--- src/rtl/weight_config_streamer_pkg.sv ---
// Shared types, header field layout and header legality check for the
// weight-configuration streamer.
package weight_cfg_pkg;

    typedef enum logic [1:0] {IDLE, PAYLOAD, DRAIN} state_t;

    localparam int LAYER_MSB  = 31;
    localparam int LAYER_LSB  = 24;
    localparam int NEURON_MSB = 23;
    localparam int NEURON_LSB = 12;
    localparam int COUNT_MSB  = 11;
    localparam int COUNT_LSB  = 0;

    function automatic logic hdr_legal(input logic [31:0] word, input int num_layers,
                                       input int max_neurons, input int max_weights);
        int l, n, c;
        l = int'(word[LAYER_MSB:LAYER_LSB]);
        n = int'(word[NEURON_MSB:NEURON_LSB]);
        c = int'(word[COUNT_MSB:COUNT_LSB]);
        return (l < num_layers) && (n < max_neurons) && (c != 0) && (c <= max_weights);
    endfunction

endpackage

--- src/rtl/weight_config_streamer_if.sv ---
// Host word stream (valid/ready) feeding the weight-configuration streamer.
interface weight_config_streamer_if;
    logic [31:0] s_data;
    logic        s_valid;
    logic        s_ready;

    modport master (output s_data, output s_valid, input s_ready);
    modport slave  (input s_data, input s_valid, output s_ready);
endinterface

--- src/rtl/weight_config_streamer.sv ---
// Turns a header + N payload host words into broadcast weight writes
// addressed to one (layer, neuron) weight memory; illegal headers are drained.
module weight_config_streamer
    import weight_cfg_pkg::*;
#(
    parameter int data_bits   = 16,
    parameter int max_weights = 784,
    parameter int num_layers  = 4,
    parameter int max_neurons = 32
) (
    input  logic                            clk,
    input  logic                            reset,
    input  logic                            abort,
    weight_config_streamer_if.slave         host,
    output logic                            weight_valid,
    output logic [31:0]                     weight_value,
    output logic [31:0]                     config_layer_no,
    output logic [31:0]                     config_neuron_no,
    output logic                            busy,
    output logic                            done,
    output logic                            hdr_error
);

    // DRAIN must be able to count any 12-bit header count, even above max_weights.
    localparam int CW = ($clog2(max_weights + 1) > 12) ? $clog2(max_weights + 1) : 12;

    state_t                r_state, w_state_nxt;
    logic [CW-1:0]         r_remaining, w_remaining_nxt;
    logic                  r_weight_valid, r_done, r_hdr_error;
    logic [31:0]           r_weight_value, r_layer, r_neuron;
    logic                  w_accept, w_emit, w_done, w_hdr_err, w_cfg_load, w_last;
    logic [11:0]           w_count;
    logic signed [data_bits-1:0] w_weight;

    assign host.s_ready = !reset && !abort;
    assign w_accept     = host.s_valid && host.s_ready;
    assign w_count      = host.s_data[COUNT_MSB:COUNT_LSB];
    assign w_weight     = host.s_data[data_bits-1:0];
    assign w_last       = (r_remaining == CW'(1));

    always_comb begin
        w_state_nxt     = r_state;
        w_remaining_nxt = r_remaining;
        w_emit          = 1'b0;
        w_done          = 1'b0;
        w_hdr_err       = 1'b0;
        w_cfg_load      = 1'b0;
        if (abort) begin
            w_state_nxt     = IDLE;
            w_remaining_nxt = '0;
        end else if (w_accept) begin
            case (r_state)
                IDLE: begin
                    if (w_count == 12'd0) begin
                        w_hdr_err = 1'b1;
                    end else if (hdr_legal(host.s_data, num_layers, max_neurons, max_weights)) begin
                        w_cfg_load      = 1'b1;
                        w_remaining_nxt = CW'(w_count);
                        w_state_nxt     = PAYLOAD;
                    end else begin
                        w_hdr_err       = 1'b1;
                        w_remaining_nxt = CW'(w_count);
                        w_state_nxt     = DRAIN;
                    end
                end
                PAYLOAD: begin
                    w_emit          = 1'b1;
                    w_done          = w_last;
                    w_remaining_nxt = r_remaining - CW'(1);
                    if (w_last) w_state_nxt = IDLE;
                end
                DRAIN: begin
                    w_remaining_nxt = r_remaining - CW'(1);
                    if (w_last) w_state_nxt = IDLE;
                end
                default: w_state_nxt = IDLE;
            endcase
        end
    end

    always_ff @(posedge clk) begin
        if (reset) begin
            r_state        <= IDLE;
            r_remaining    <= '0;
            r_weight_valid <= 1'b0;
            r_weight_value <= '0;
            r_layer        <= '0;
            r_neuron       <= '0;
            r_done         <= 1'b0;
            r_hdr_error    <= 1'b0;
        end else begin
            r_state        <= w_state_nxt;
            r_remaining    <= w_remaining_nxt;
            r_weight_valid <= w_emit;
            r_done         <= w_done;
            r_hdr_error    <= w_hdr_err;
            if (w_emit) r_weight_value <= 32'(w_weight);
            // Address only moves on a legal header so receivers never see it change mid-transfer.
            if (w_cfg_load) begin
                r_layer  <= 32'(host.s_data[LAYER_MSB:LAYER_LSB]);
                r_neuron <= 32'(host.s_data[NEURON_MSB:NEURON_LSB]);
            end
        end
    end

    assign weight_valid     = r_weight_valid;
    assign weight_value     = r_weight_value;
    assign config_layer_no  = r_layer;
    assign config_neuron_no = r_neuron;
    assign done             = r_done;
    assign hdr_error        = r_hdr_error;
    assign busy             = (r_state != IDLE);

endmodule

--- src/flat_wrapper.sv ---
// flat-port wrapper written by rule: the top's interface ports become plain ports
module weight_config_streamer_flat import weight_cfg_pkg::*;
#(
    parameter int data_bits   = 16,
    parameter int max_weights = 784,
    parameter int num_layers  = 4,
    parameter int max_neurons = 32
)
  (clk, reset, abort, weight_valid, weight_value, config_layer_no, config_neuron_no, busy, done, hdr_error, host_s_data, host_s_valid, host_s_ready);
  weight_config_streamer_if host_i ();
  input  logic clk;
  input  logic reset;
  input  logic abort;
  output logic weight_valid;
  output logic [31:0] weight_value;
  output logic [31:0] config_layer_no;
  output logic [31:0] config_neuron_no;
  output logic busy;
  output logic done;
  output logic hdr_error;
  input wire logic [$bits(host_i.s_data)-1:0] host_s_data;
  input wire logic [$bits(host_i.s_valid)-1:0] host_s_valid;
  output wire logic [$bits(host_i.s_ready)-1:0] host_s_ready;
  assign host_i.s_data = host_s_data;
  assign host_i.s_valid = host_s_valid;
  assign host_s_ready = host_i.s_ready;
  weight_config_streamer #(.data_bits(data_bits), .max_weights(max_weights), .num_layers(num_layers), .max_neurons(max_neurons)) u_core (.clk(clk), .reset(reset), .abort(abort), .host(host_i), .weight_valid(weight_valid), .weight_value(weight_value), .config_layer_no(config_layer_no), .config_neuron_no(config_neuron_no), .busy(busy), .done(done), .hdr_error(hdr_error));
endmodule
--- config.mk ---
export PLATFORM = ihp-sg13g2
export DESIGN_NAME = weight_config_streamer_flat
export DESIGN_NICKNAME = d
export VERILOG_FILES = /design/src/rtl/weight_config_streamer_pkg.sv /design/src/rtl/weight_config_streamer_if.sv /design/src/rtl/weight_config_streamer.sv /design/src/flat_wrapper.sv
export SDC_FILE = /design/constraint.sdc
export NUM_CORES = 1
export LEC_CHECK = 0
export BUFFER_PORTS_ARGS = -buffer_cell sg13g2_buf_4
export CAP_MARGIN = 20
export CORE_ASPECT_RATIO = 0.9
export CORE_MARGIN = 35
export CORE_UTILIZATION = 44
export CTS_CLUSTER_SIZE = 7
export DETAILED_ROUTE_END_ITERATION = 7
export PLACE_DENSITY = 0.75
export SYNTH_ARGS = -nofsm -noshare
export SYNTH_HDL_FRONTEND = slang
export SYNTH_SLANG_ARGS = --single-unit
--- constraint.sdc ---
create_clock -name clk -period 1.36 [get_ports clk]
set_clock_uncertainty 0.2 [all_clocks]
set_input_delay 0.136 -clock clk [delete_from_list [all_inputs] [get_ports clk]]
set_output_delay 0.136 -clock clk [all_outputs]
set_load 0.1 [all_outputs]
==> results_dict.tcl <==
set metrics [dict create \
    relSlewSlack_pct 91.2 \
    ys.flop_type "dfrbpq_1" \
    hold_class "input port to flip-flop" \
    wl_metal3_microns 7100 \
    port_buffers 92 \
    std_cell_rows 26 \
    cts_buffer_depth 2 \
    clock_power_share_pct 18.0 \
    syn2layout_area_growth_pct 48.9 \
    cp_max_fo 4 \
    antenna_left 0 \
    cp-end-kind "flip-flop" \
    initial_core_util_pct 45.7 \
    drt-initial-drc-count 141 \
    root_buffer "buf_4" \
    die_w_microns 183 \
    postLayoutCellArea_sq_um 7550 \
    final_common_cell "buf_4" \
    max-cap-violations 0 \
    clk_pin_slew_ps 50 \
    antenna_found_initial 0 \
    gp_congestion 0.586 \
    routed-via-count 2684 \
    wl_metal2_microns 7770 \
    taps 0 \
    avgSynthCellArea_sq_um 15.4 \
    grt_first_pass_wirelength_microns 21400 \
    synth_area_sq_um 5070 \
    start_kind "input port" \
    grtUsageTotal_pct 6.25 \
    setup_violations 0 \
    fin_cells 531 \
    ios 137 \
    critPathSlowestCell "dlygate4sd3_1" \
    top_layer "Metal5" \
    synth_seq_cells 53 \
    finalMaxSlewViolations 0 \
    cts_sinks 53 \
    die_area_sq_um 31500 \
    grt_pass1_vias 2857 \
    core_sq_um 11100 \
    finalCriticalPeriod_ps 1340 \
    powerDensity_nw_per_um2 424 \
    grt-ovfl-total 0 \
    hpwl_microns 12700 \
    cts_tree "built" \
    die_h_microns 172 \
    cp.required_ps 1270 \
    cts_max_level 3 \
    path_cells "buf_4, dlygate4sd3_1, and3_1, nand4_1, buf_2, buf_1, mux2_1, nor2b_1" \
    fin_util_pct 68.1 \
    power.switching_w 0.000704 \
    status "completed" \
    arrival_ps 1250 \
    totalWireLength_microns 15000 \
    clk_latency_ps 230 \
    hold_viol 0 \
    drv_fanout 0 \
    internal-power_w 0.00250 \
    ir_drop_v 0.00613 \
    layout_common_cells "buf_4 (103), nand2_1 (53), tiehi (53)" \
    fmax_mhz 747 \
    yosysWarningCount 1 \
    drive_gt1_share_pct 24.3 \
    grt_start_max_net_pins 9 \
    syn_inst 329 \
    seq_power_share_pct 66.1 \
    ys_types 33 \
    p_sw_share_pct 22.0 \
    firstDrtPassIters 4 \
    numCtsBuffers 9 \
    antenna_cells 0 \
    fin_nets 566 \
    r2r_slack_ps 60 \
    dp.cells 496 \
    wl_per_cell_microns 28.3 \
    vias_per_cell 5.05 \
    combPwrFrac_pct 15.8 \
    period_share_pct 98.5 \
    wl_metal4_microns 121 \
    fillCellCount 541 \
    critPathMaxStageDelay_ps 370 \
    crit_type "input port to flip-flop" \
    p_leak_nw 277 \
    ys_seq_area_share_pct 51.2 \
    tightestPinTransition_ps 220 \
    drc 0 \
    place_area_sq_um 6990 \
    power_w 0.00320 \
]
[power by group through the flow]
stage	clock network, W	logic, W	registers [W]
global placement	0	0.000442	0.00215
CTS	0.000598	0.000486	0.00212
global route	0.000650	0.000536	0.00211
finish	0.000578	0.000507	0.00212
floorplan	0	0.000359	0.00215
detailed placement	0	0.000446	0.00215
[sequential cells by signal, indices dropped and copies added, names as in the netlist]
name / flops
u_core.config_layer_no: 8
u_core.config_neuron_no: 12
u_core.done: 1
u_core.hdr_error: 1
u_core.r_remaining: 12
u_core.r_state: 2
u_core.weight_valid: 1
u_core.weight_value: 16
[cells by family after synthesis]
group | after synthesis | synth area share, %
simple gates | 125 | 21.5
flops | 53 | 51.2
other cells | 2 | 0.286
compound gates | 59 | 11.1
buf+inv | 81 | 12.5
mux | 9 | 3.36
[layout make-up]
cell class	count	area, sq um	area share (%)
clock buffers	9	131	1.73
clock inverters	3	16.3	0.216
inverters	7	74.4	0.986
multi-input cells	193	1850	24.5
flip-flops and latches	53	2600	34.4
tie cells	97	704	9.33
repair buffers	169	2180	28.8
[worst paths after layout]
check	from	to	cells after the start
setup / recovery	host_s_valid	u_core.config_neuron_no[2]	8
hold / removal	host_s_data[4]	u_core.r_remaining[4]	5
setup reg to reg	u_core.r_state[1]	u_core.config_neuron_no[2]	7
hold reg to reg	u_core.config_layer_no[5]	u_core.config_layer_no[5]	1
[worst max-delay path, delay by kind of cell]
family	cells	cell delay, ps
multiplexers	1	150
buffers and inverters	4	660
AND/OR/NAND/NOR	3	300
[metal layers]
layer   vias to the layer above  GRT usage [%]
Metal1                     1399              -
Metal2                     1236           14.9
Metal3                       45           10.6
Metal4                        4              0
Metal5                        -              0
[through the flow]
step                setup TNS, ps  hold WS (ps)  worst slack [ps]
floorplan                    -230          41.8             -23.0
global placement            -2540          67.0              -152
detailed placement          -3640          69.0              -216
CTS                             0          1.03              15.9
global route                -21.9          11.6             -12.7
finish                          0          21.5              21.1
[synth_stat cells (5+ instances only)]
| cell | n | area, sq um |
|---|---|---|
| nand2_1 | 53 | 385 |
| or4_1 | 5 | 72.6 |
| o21ai_1 | 18 | 163 |
| nand3_1 | 5 | 45.4 |
| inv_1 | 5 | 27.2 |
| mux2_1 | 5 | 90.7 |
| dfrbpq_1 | 53 | 2600 |
| and2_1 | 16 | 145 |
| nor2_1 | 12 | 87.1 |
| a21oi_1 | 33 | 299 |
| nor2b_1 | 7 | 63.5 |
| buf_1 | 67 | 486 |
| nor4_1 | 7 | 76.2 |
[what timing repair did]
action,4_1_cts,5_1_grt
setup endpoints to repair,3,27
pin swaps,0,1
setup buffers,0,1
hold buffers,21,1
endpoints found under the hold margin,25,1
gates resized for setup,3,7
Power figures use the tool's default switching activity.
